[config.mk]
export PLATFORM = asap7
export DESIGN_NAME = bn_demux_rr_sched
export DESIGN_NICKNAME = d
export VERILOG_FILES = /design/src/rtl/bn_demux_rr_sched.sv
export SDC_FILE = /design/constraint.sdc
export NUM_CORES = 1
export LEC_CHECK = 0
export ABC_AREA = 1
export BUFFER_PORTS_ARGS = -buffer_cell BUFx2_ASAP7_75t_R
export CORE_MARGIN = 2
export CORE_UTILIZATION = 50
export CORNER = WC
export CTS_CLUSTER_SIZE = 12
export DETAILED_ROUTE_END_ITERATION = 8
export GPL_TIMING_DRIVEN = 0
export PLACE_DENSITY_LB_ADDON = 0.2
export SLEW_MARGIN = 20
export SYNTH_ARGS = -nofsm -noshare
export SYNTH_HDL_FRONTEND = slang
export SYNTH_SLANG_ARGS = --single-unit
[constraint.sdc]
# times in ps, capacitances in fF
create_clock -name clk -period 365 [get_ports clk]
set_input_delay 73 -clock clk [delete_from_list [all_inputs] [get_ports clk]]
set_output_delay 73 -clock clk [all_outputs]
set_load 5 [all_outputs]
[src/rtl/bn_demux_rr_sched.sv]
// bn_demux_rr_sched: one-entry valid/ready demux routing each word to a round-robin or addressed lane.
// Define BN_DEMUX_STATS_EN to add per-lane completed-transfer counters (lane_cnt).
module bn_demux_rr_sched #(
  parameter int DATA_WIDTH = 4,
  parameter int ADDR_WIDTH = 2,
  parameter int OUTPT_SIZE = 2**ADDR_WIDTH
) (
  input  logic                                   clk,
  input  logic                                   rst,
  input  logic                                   mode,
  input  logic                                   in_valid,
  output logic                                   in_ready,
  input  logic [DATA_WIDTH-1:0]                  in_data,
  input  logic [ADDR_WIDTH-1:0]                  in_sel,
  output logic [OUTPT_SIZE-1:0]                  out_valid,
  input  logic [OUTPT_SIZE-1:0]                  out_ready,
  output logic [OUTPT_SIZE-1:0][DATA_WIDTH-1:0]  out_data,
`ifdef BN_DEMUX_STATS_EN
  output logic [OUTPT_SIZE-1:0][7:0]             lane_cnt,
`endif
  output logic [ADDR_WIDTH-1:0]                  rr_ptr
);
  localparam logic [0:0] EMPTY = 1'b0;
  localparam logic [0:0] FULL  = 1'b1;
  localparam logic [ADDR_WIDTH-1:0] LAST = ADDR_WIDTH'(OUTPT_SIZE-1);
  logic [0:0]                           state_q, state_d;
  logic [ADDR_WIDTH-1:0]                dst_q, dst_d, rr_q, rr_d, dst_in;
  logic [OUTPT_SIZE-1:0]                out_valid_q, out_valid_d, valid_new;
  logic [OUTPT_SIZE-1:0][DATA_WIDTH-1:0] out_data_q, out_data_d, data_new;
  logic                                 in_hs, out_hs;
  always_comb begin
    out_hs    = (state_q == FULL) & out_ready[dst_q];
    in_ready  = (state_q == EMPTY) | out_ready[dst_q];
    in_hs     = in_valid & in_ready;
    dst_in    = mode ? in_sel : rr_q;
    valid_new = '0;
    valid_new[dst_in] = 1'b1;
    data_new  = '0;
    data_new[dst_in] = in_data;
    state_d     = in_hs ? FULL : out_hs ? EMPTY : state_q;
    dst_d       = in_hs ? dst_in : dst_q;
    rr_d        = (in_hs & ~mode) ? ((rr_q == LAST) ? '0 : rr_q + 1'b1) : rr_q;
    out_valid_d = in_hs ? valid_new : out_hs ? '0 : out_valid_q;
    out_data_d  = in_hs ? data_new : out_hs ? '0 : out_data_q;
  end
  always_ff @(posedge clk) begin
    if (rst) begin
      state_q     <= EMPTY;
      dst_q       <= '0;
      rr_q        <= '0;
      out_valid_q <= '0;
      out_data_q  <= '0;
    end else begin
      state_q     <= state_d;
      dst_q       <= dst_d;
      rr_q        <= rr_d;
      out_valid_q <= out_valid_d;
      out_data_q  <= out_data_d;
    end
  end
  assign out_valid = out_valid_q;
  assign out_data  = out_data_q;
  assign rr_ptr    = rr_q;
`ifdef BN_DEMUX_STATS_EN
  logic [OUTPT_SIZE-1:0][7:0] lane_cnt_q;
  always_ff @(posedge clk) begin
    for (int i = 0; i < OUTPT_SIZE; i++)
      if (rst) lane_cnt_q[i] <= '0;
      else if (out_hs && dst_q == ADDR_WIDTH'(i)) lane_cnt_q[i] <= lane_cnt_q[i] + 8'd1;
  end
  assign lane_cnt = lane_cnt_q;
`endif
endmodule

==> flow_summary.ini, run 1 <==
[run_status]
status = complete, but fails checks
violations = negative setup slack

[yosys]
ys_seq_area_share_pct = 32.18
synthArstFlopShare_pct = 0
syn_avg_cell_area_um2 = 0.1231
netlist_area_um2 = 22.66
yosysTopAreaCell = DFFHQNx1
synth_ff_type = DFFHQNx1
ys_top_cells_by_area = DFFHQNx1 (32%), NAND3x1 (15%), AOI21x1 (14%), NAND2x1 (10%), NOR2x1 (6.9%)
synth_nets = 198
ys_warn_count = 1
synth_top_area_share_pct = 32.18
syn_inst = 184
synth.distinct_cells = 19
synth_seq_cells = 25

[run]
maxCapViolCount = 0

[clock_tree]
cts_max_level = 1
cts.sinks = 25
clockBufferDepth = 2
cts_tree = done
cts_buffers = 3
clk_pin_slew_ps = 67
clockRootBuffer = BUFx2
clk-insertion-delay-late_ps = 75

[grt]
overflow = 0
grt_pass1_vias = 1514
grt_pass1_wl_um = 686
grt_use_total_pct = 4.575
grt_max_degree = 14

[setup_path]
required_ps = 292
critPathMaxStageDelay_ps = 120
startpoint_type = flip-flop
crit_fanout = 4
cp.arrival_ps = 349
crit_path_end_kind = primary output
cp_slowest_cell = DFFHQNx1
worst-setup-path-type = flip-flop to primary output
crit_chain = BUFx3, AOI21x1, AOI21x1, NAND2x1, BUFx3

[power]
power_frac_comb_pct = 31.0
switching_power_mw = 0.04848
pwr-share-clk_pct = 19.9
switching_share_pct = 34.42
seq_power_share_pct = 49.1
peakVddDrop_v = 0.001297
p_int_mw = 0.09201
leakagePower_nw = 330.7
p_per_area_mw_per_mm2 = 5022
p_total_mw = 0.1408

[place]
dp_slack_ps = -6.781
numPortBuffers = 34
place_hpwl_um = 343.6
place_inst = 266
finalWeightedCongestion = 0.5088

[layout]
fin_nets = 247
layout_commonest_cell = BUFx2
finalNonFillerCells = 280
drive_above_1_share_pct = 33.19
fill_cells = 250
syn_to_final_growth_pct = 23.75
n_antenna_cell = 0
final_cell_mix = BUFx2 (45), INVx1 (33), AOI21x1 (27), NAND2x1 (26), DFFHQNx1 (25)

[sta]
hold_violations = 0
max_slew_margin_pct = 65.55
grt_setup_unrepaired = true
tightest_slew_ps = 110.2
tns_ps = -267.3
period_needed_ps = 422.5
fin_crit_sh_pct = 115.8
finalWorstSetupSlack_ps = -57.49
finClkSkew_ps = 7.684
setup_viol_count_final = 25
fmax_ghz = 2.367
slew_viol_final = 0

[routing]
drtIter0Drc = 26
avgRoutedWirePerCell_um = 1.543
routed-via-count = 1532
wirelength_um = 432
antenna_left = 0
drcViolationCount = 0
route.m3.wl_um = 211
wl_m2_um = 165
vias_per_cell = 5.471
dr.pass1.iters = 2
dr_wl_m4_um = 40

[floorplanning]
initial_utilization_pct = 52.64
die_w_um = 10.73
io_pins = 37
dieHeight_um = 10.73
core_um2 = 43.04
rows = 24
dieArea_um2 = 115.2

[min_path]
hold_path.class = input pin to flip-flop
==> timing repair <==
item                       4_1_cts  5_1_grt
hold buffers                     0        0
gates resized for setup          9        7
gates cloned                     0        2
setup endpoints to repair       22       25
setup buffers                    5        3
pin swaps                        4       13
==> area by class of cell <==
type,count,area [um2],area share [%]
Timing Repair Buffer,44,3.441,12.27
Multi-Input combinational cell,112,12.82,45.71
Clock buffer,4,0.2916,1.040
Buffer,10,1.094,3.900
Sequential cell,25,7.290,26.00
Inverter,37,1.706,6.084
Tap cell,48,1.400,4.992
==> worst max-delay path: cells and delay by family, from the launching register on <==
kind            cells  cell delay [ps]
compound gates      2               41
buf+inv             2               87
simple gates        1               26
flops               1              120
==> synth_stat cells (3+ instances only) <==
library cell and number:
NOR2x1 18, AOI21x1 27, OR2x2 4, BUFx2 5, BUFx6f 3, DFFHQNx1 25, OAI21x1 5, NAND2x2 3
INVx1 33, NAND3x1 21, NAND2x1 26
==> power by group through the flow <==
stage	clock network [mW]	registers (mW)	logic [mW]
floorplan	0	0.0718	0.0325
global placement	0	0.0719	0.0392
detailed placement	0	0.0720	0.0397
CTS	0.0281	0.0692	0.0417
global route	0.0297	0.0694	0.0458
finish	0.0280	0.0692	0.0437
==> final timing paths <==
check | startpoint | to | slack (ps) | depth (start not counted)
max reg2reg | dst_q[0] | out_valid[0] | -16 | 8
min reg2reg | out_data[2] | out_data[2] | 105 | 3
max | dst_q[0] | in_ready | -57 | 5
min | rst | out_data[4] | 12 | 2
==> registers in the layout (all words and copies together), names as in the netlist <==
register	count
out_data	16
rr_ptr	2
state_q	1
out_valid	4
dst_q	2
==> stage by stage <==
step	hold WS, ps	instance area, um2	utilization [%]
floorplan	87.80	22.66	-
global placement	105.3	26.54	61.65
detailed placement	105.3	26.54	61.65
CTS	12.08	27.35	63.55
global route	11.08	28.04	65.14
finish	12.40	28.04	65.14
==> cell families (layout without fill, tap and decap cells) <==
family | after synthesis | after routing | share of synthesized area [%]
AO/OA/AOI/OAI | 35 | 35 | 17.76
AND/OR/NAND/NOR | 76 | 76 | 37.52
flip-flops | 25 | 25 | 32.18
XOR/XNOR | 1 | 1 | 0.7079
buffers and inverters | 47 | 95 | 11.84
==> routing by layer <==
layer	share of wire [%]	GRT usage (%)
M5	3.5	1.062
M2	38	9.519
M6	0	0
M7	0	0
M3	49	9.222
M4	9.3	2.421
(Power assumes the default switching activity.)
==> inputs of run 2 (changes only) <==
ABC_AREA = not set   (was 1)
CORE_UTILIZATION = 55   (was 50)
REMOVE_ABC_BUFFERS = 1   (was not set)
clock period = 490 ps   (was 365 ps; I/O delays follow)
==> run 2 against run 1 <==
Compared with the run above:
- the run now ends clean
- critical path depth decreased by 1
- sequential power decreased by 25%
- total power decreased by 33%
- combinational power decreased by 61%
- largest cell class is now sequential cells
- core utilization increased by 4.3 points
- synthesized cell count decreased by 37%
==> flow_summary.ini, run 2 <==
[setup_path]
cp_slowest_cell = DFFHQNx1
crit_path_end_kind = primary output
crit_chain = NAND2x1, OA211x2, AOI21x1, BUFx2
critPathMaxStageDelay_ps = 118
required_ps = 392
cp.arrival_ps = 369
crit_fanout = 5
startpoint_type = flip-flop
worst-setup-path-type = flip-flop to primary output

[layout]
layout_commonest_cell = BUFx2
multi_input_area_um2 = 6.386
fill_cells = 171
largest_register_ffs = 16
drive_above_1_share_pct = 36.73
final_cell_mix = BUFx2 (39), INVx1 (28), DFFHQNx1 (25), OAI22x1 (20), NAND2x1 (9)
fin_nets = 162
syn_to_final_growth_pct = 18.60
n_antenna_cell = 0
seq_area_um2 = 7.290

[clock_tree]
clockBufferDepth = 2
clk-insertion-delay-late_ps = 72
cts_buffers = 3
postCtsResizedCells = 0
cts.sinks = 25
cts_tree = done
clk_pin_slew_ps = 63
clockRootBuffer = BUFx2
cts_max_level = 1
postCtsSetupBuffers = 0
ctsHoldBuffers = 0

[yosys]
syn_inst = 116
ys_seq_area_share_pct = 45.37
synthArstFlopShare_pct = 0
synth_ff_type = DFFHQNx1
synth.distinct_cells = 22
ys_top_cells_by_area = DFFHQNx1 (45%), OAI22x1 (18%), INVx1 (7.6%), NAND2x1 (4.9%), BUFx12f (3.3%)
syn_avg_cell_area_um2 = 0.1385
synth_seq_cells = 25
netlist_area_um2 = 16.07
yosysTopAreaCell = DFFHQNx1
ys_warn_count = 1
yosys-top-cells-count = INVx1 (28), DFFHQNx1 (25), OAI22x1 (20), NAND2x1 (9)
synth.most_common_cell = INVx1
synth_top_area_share_pct = 45.37

[routing]
dr_wl_m4_um = 35
antenna_left = 0
vias_per_cell = 5.530
top_layer_used = M5
drtIter0Drc = 26
wirelength_um = 302
dr.pass1.iters = 2
wl_m2_um = 101
route.m3.wl_um = 149
drcViolationCount = 0
routed-via-count = 1023
avgRoutedWirePerCell_um = 1.632

[sta]
max_slew_margin_pct = 39.84
setup_viol_count_final = 0
slew_viol_final = 0
period_needed_ps = 466.7
hold_violations = 0
tns_ps = 0
fin_crit_sh_pct = 95.25
grt_setup_unrepaired = false
finClkSkew_ps = 6.777
fmax_ghz = 2.143
tightest_slew_ps = 192.5

[floorplanning]
rows = 19
core_um2 = 27.43
io_pins = 37
initial_utilization_pct = 58.59
die_w_um = 9.404
dieArea_um2 = 88.44
dieHeight_um = 9.404

[grt]
grt_pass1_vias = 1014
grt_use_total_pct = 4.209
grt_pass1_wl_um = 478
overflow = 0
grt_max_degree = 21

[power]
leakagePower_nw = 231.5
p_per_area_mw_per_mm2 = 4952
p_total_mw = 0.09438
peakVddDrop_v = 0.002872

[place]
finalWeightedCongestion = 0.5030
numPortBuffers = 36
place_hpwl_um = 242.9

[run_status]
status = finished, final reports clean

[run]
maxCapViolCount = 0

[min_path]
hold_path.class = input pin to flip-flop
## run 2: cell count changes in the layout (fill, tap and decap cells not counted), moves of 7 or more
cell / change
AOI21x1: -25
NAND3x1: -20
OAI22x1: +20
NAND2x1: -17
NOR2x1: -15
BUFx6f: -7
## run 2: through the flow
step	worst slack, ps	hold WS, ps	util [%]	cells	instance area, um2
finish	23.28	49.35	69.48	185	19.06
floorplan	86.17	74.11	-	107	14.90
global placement	92.13	77.13	67.94	181	18.63
global route	9.928	48.29	69.48	185	19.06
CTS	23.08	50.12	69.48	185	19.06
detailed placement	86.41	77.79	67.94	181	18.63
## run 2: critical path: cells and delay by family, from the launching register on
family / cells / cell delay (ps)
AOI/OAI and AO/OA: 2 / 101
buffers and inverters: 1 / 54
DFF: 1 / 118
and+or+nand+nor: 1 / 21
## run 2: routing by layer
metal	global-route usage, %	vias up
M1	-	438
M6	0	0
M3	8.590	60
M5	1.488	0
M4	2.433	21
M7	0	-
M2	7.968	504
## run 2: final cells by class
class	count	share of cell area, %
Timing Repair Buffer	36	13.77
Multi-Input combinational cell	54	33.51
Sequential cell	25	38.26
Tap cell	38	5.815
Clock buffer	4	2.219
Inverter	28	6.427
## run 2: power breakdown
part	switching [mW]	leakage, nW	total, mW	internal, mW
combinational	0.0108	159	0.0172	0.00622
sequential	0.00181	65.3	0.0519	0.0500
clock	0.0136	7.07	0.0253	0.0117
## run 2: kinds of logic (layout without fill, tap and decap cells)
group           Yosys count  after routing  share of synthesized area (%)
compound gates           35             35                          29.04
buf+inv                  37             68                          14.88
flops                    25             25                          45.37
simple gates             19             19                          10.71
## run 2: worst paths after layout
kind	start	endpoint	slack (ps)	cells after the start
hold reg to reg	out_data[10]	out_data[10]	76	1
hold / removal	rst	state_q	49	2
setup / recovery	dst_q[1]	in_ready	23	4
setup reg to reg	dst_q[1]	out_data[14]	82	5
==> inputs of run 3 (changes only) <==
CORE_UTILIZATION = 46   (was 55)
MAX_ROUTING_LAYER = M5   (was not set)
clock period = 400 ps   (was 490 ps; I/O delays follow)
==> run 3 against run 2 <==
Compared with the run above:
- the flow now finishes with violations (negative setup slack)
- worst hold slack worse by 13 ps
- core utilization decreased by 10 points
- critical path depth unchanged
- sequential cell count did not move
- first-iteration DRC count fell by 3.8%
- register-to-register slack worse by 71 ps
- largest cell class unchanged
==> flow_summary.ini, run 3 (synthesis results as in run 2) <==
[place]
place_hpwl_um = 245.1
numPortBuffers = 36
finalWeightedCongestion = 0.5560
placed_cell_area_um2 = 18.75
place_inst = 185

[setup_path]
crit_chain = NAND2x1, OA211x2, AOI21x1, BUFx3
required_ps = 320
path_delay_family = flip-flops
r2r-end = out_data[12]
critPathMaxStageDelay_ps = 113
cp_slowest_cell = DFFHQNx1
critPathBufInv = 1
ff2ff_setup_slack_ps = 11
cp.arrival_ps = 333
startpoint_type = flip-flop
worst-setup-path-type = flip-flop to primary output
rr_startpoint = dst_q[1]
crit_fanout = 5
reg2reg_depth = 5
crit_path_end_kind = primary output

[clock_tree]
clockBufferDepth = 2
cts_tree = done
clockRootBuffer = BUFx2
cts_buffers = 3
cts.sinks = 25
cts_max_level = 1
clk_pin_slew_ps = 60
clk-insertion-delay-late_ps = 71

[floorplanning]
die_w_um = 9.910
rows = 21
core_um2 = 33.07
dieArea_um2 = 98.21
initial_utilization_pct = 48.59
dieHeight_um = 9.910
io_pins = 37

[power]
leakagePower_nw = 236.2
p_per_area_mw_per_mm2 = 5640
peakVddDrop_v = 0.004010
p_total_mw = 0.1102

[run_status]
violations = negative setup slack
status = complete, but fails checks

[sta]
hold_slack_ps = 36.44
hold_violations = 0
finalWorstSetupSlack_ps = -12.57
slew_viol_final = 0
max_slew_margin_pct = 65.87
grt_setup_unrepaired = true
setup_viol_count_final = 1
period_needed_ps = 412.6
finClkSkew_ps = 6.381
tightest_slew_ps = 109.2
tns_ps = -12.57
fmax_ghz = 2.424
fin_crit_sh_pct = 103.1

[layout]
largest_register_ffs = 16
fin_area_um2 = 19.54
layout_commonest_cell = BUFx2
finalNonFillerCells = 195
drive_above_1_share_pct = 39.87
n_antenna_cell = 0
fin_nets = 168
final_cell_mix = BUFx2 (44), INVx1 (28), DFFHQNx1 (25), OAI22x1 (20), NAND2x1 (9)
syn_to_final_growth_pct = 21.60

[min_path]
hold_path_end = out_valid[0]
worstHoldStart = rst
hold_path.class = input pin to flip-flop
hold_depth = 2

[grt]
grt_pass1_vias = 1093
grt_pass1_wl_um = 495
grt_use_total_pct = 5.154
overflow = 0
grt_max_degree = 14

[routing]
drtIter0Drc = 25
avgRoutedWirePerCell_um = 1.626
routed-via-count = 1095
antenna_left = 0
wirelength_um = 317
vias_per_cell = 5.615
dr.pass1.iters = 3
drcViolationCount = 0

[run]
maxCapViolCount = 0
run 3: through the flow:
step	setup slack, ps	utilization, %
finish	-12.57	59.08
global route	-27.04	59.08
CTS	-11.83	59.04
detailed placement	9.600	56.70
global placement	13.92	56.70
floorplan	-3.829	-
run 3: area by class of cell:
type | instances | area [um2]
fill | 206 | 13.53
sequential | 25 | 7.290
multi-input combinational | 55 | 6.503
timing repair buffer | 41 | 3.003
inverter | 28 | 1.225
tap | 42 | 1.225
clock buffer | 4 | 0.2916
run 3: how the worst max path moves through the flow:
stage | from | to | slack [ps] | cells past startpoint
4_1_cts | dst_q[1] | in_ready | -12 | 4
3_5_place_dp | dst_q[1] | out_data[9] | 10 | 5
6_report | dst_q[1] | in_ready | -13 | 4
2_1_floorplan | dst_q[1] | out_data[0] | -4 | 5
5_1_grt | dst_q[1] | in_ready | -27 | 4
3_3_place_gp | dst_q[1] | out_data[9] | 14 | 5
run 3: report_power, final:
part | switching [mW] | internal (mW)
clock | 0.0161 | 0.00796
sequential | 0.00203 | 0.0612
combinational | 0.0140 | 0.00865
run 3: worst reg2reg max path: stages (launching register included):
cell and delay [ps]:
DFFHQNx1 113, NAND2x1 21, OA211x2 61, AO211x2 61
OR3x2 81, OAI22x1 30
run 3: what timing repair did:
item	CTS	global route
pin swaps	2	0
endpoints found under the setup margin	5	4
hold buffers	0	0
setup buffers	5	0
cloned	1	0
resized for setup	2	1
run 3: metal layers:
metal / track usage, % / vias up / routed length [um]
M3: 7.270 / 59 / 141
M5: 1.959 / 0 / 20
M6: - / 0 / 0
M4: 2.459 / 21 / 35
M2: 7.836 / 563 / 119
M7: - / - / 0
M1: - / 452 / -
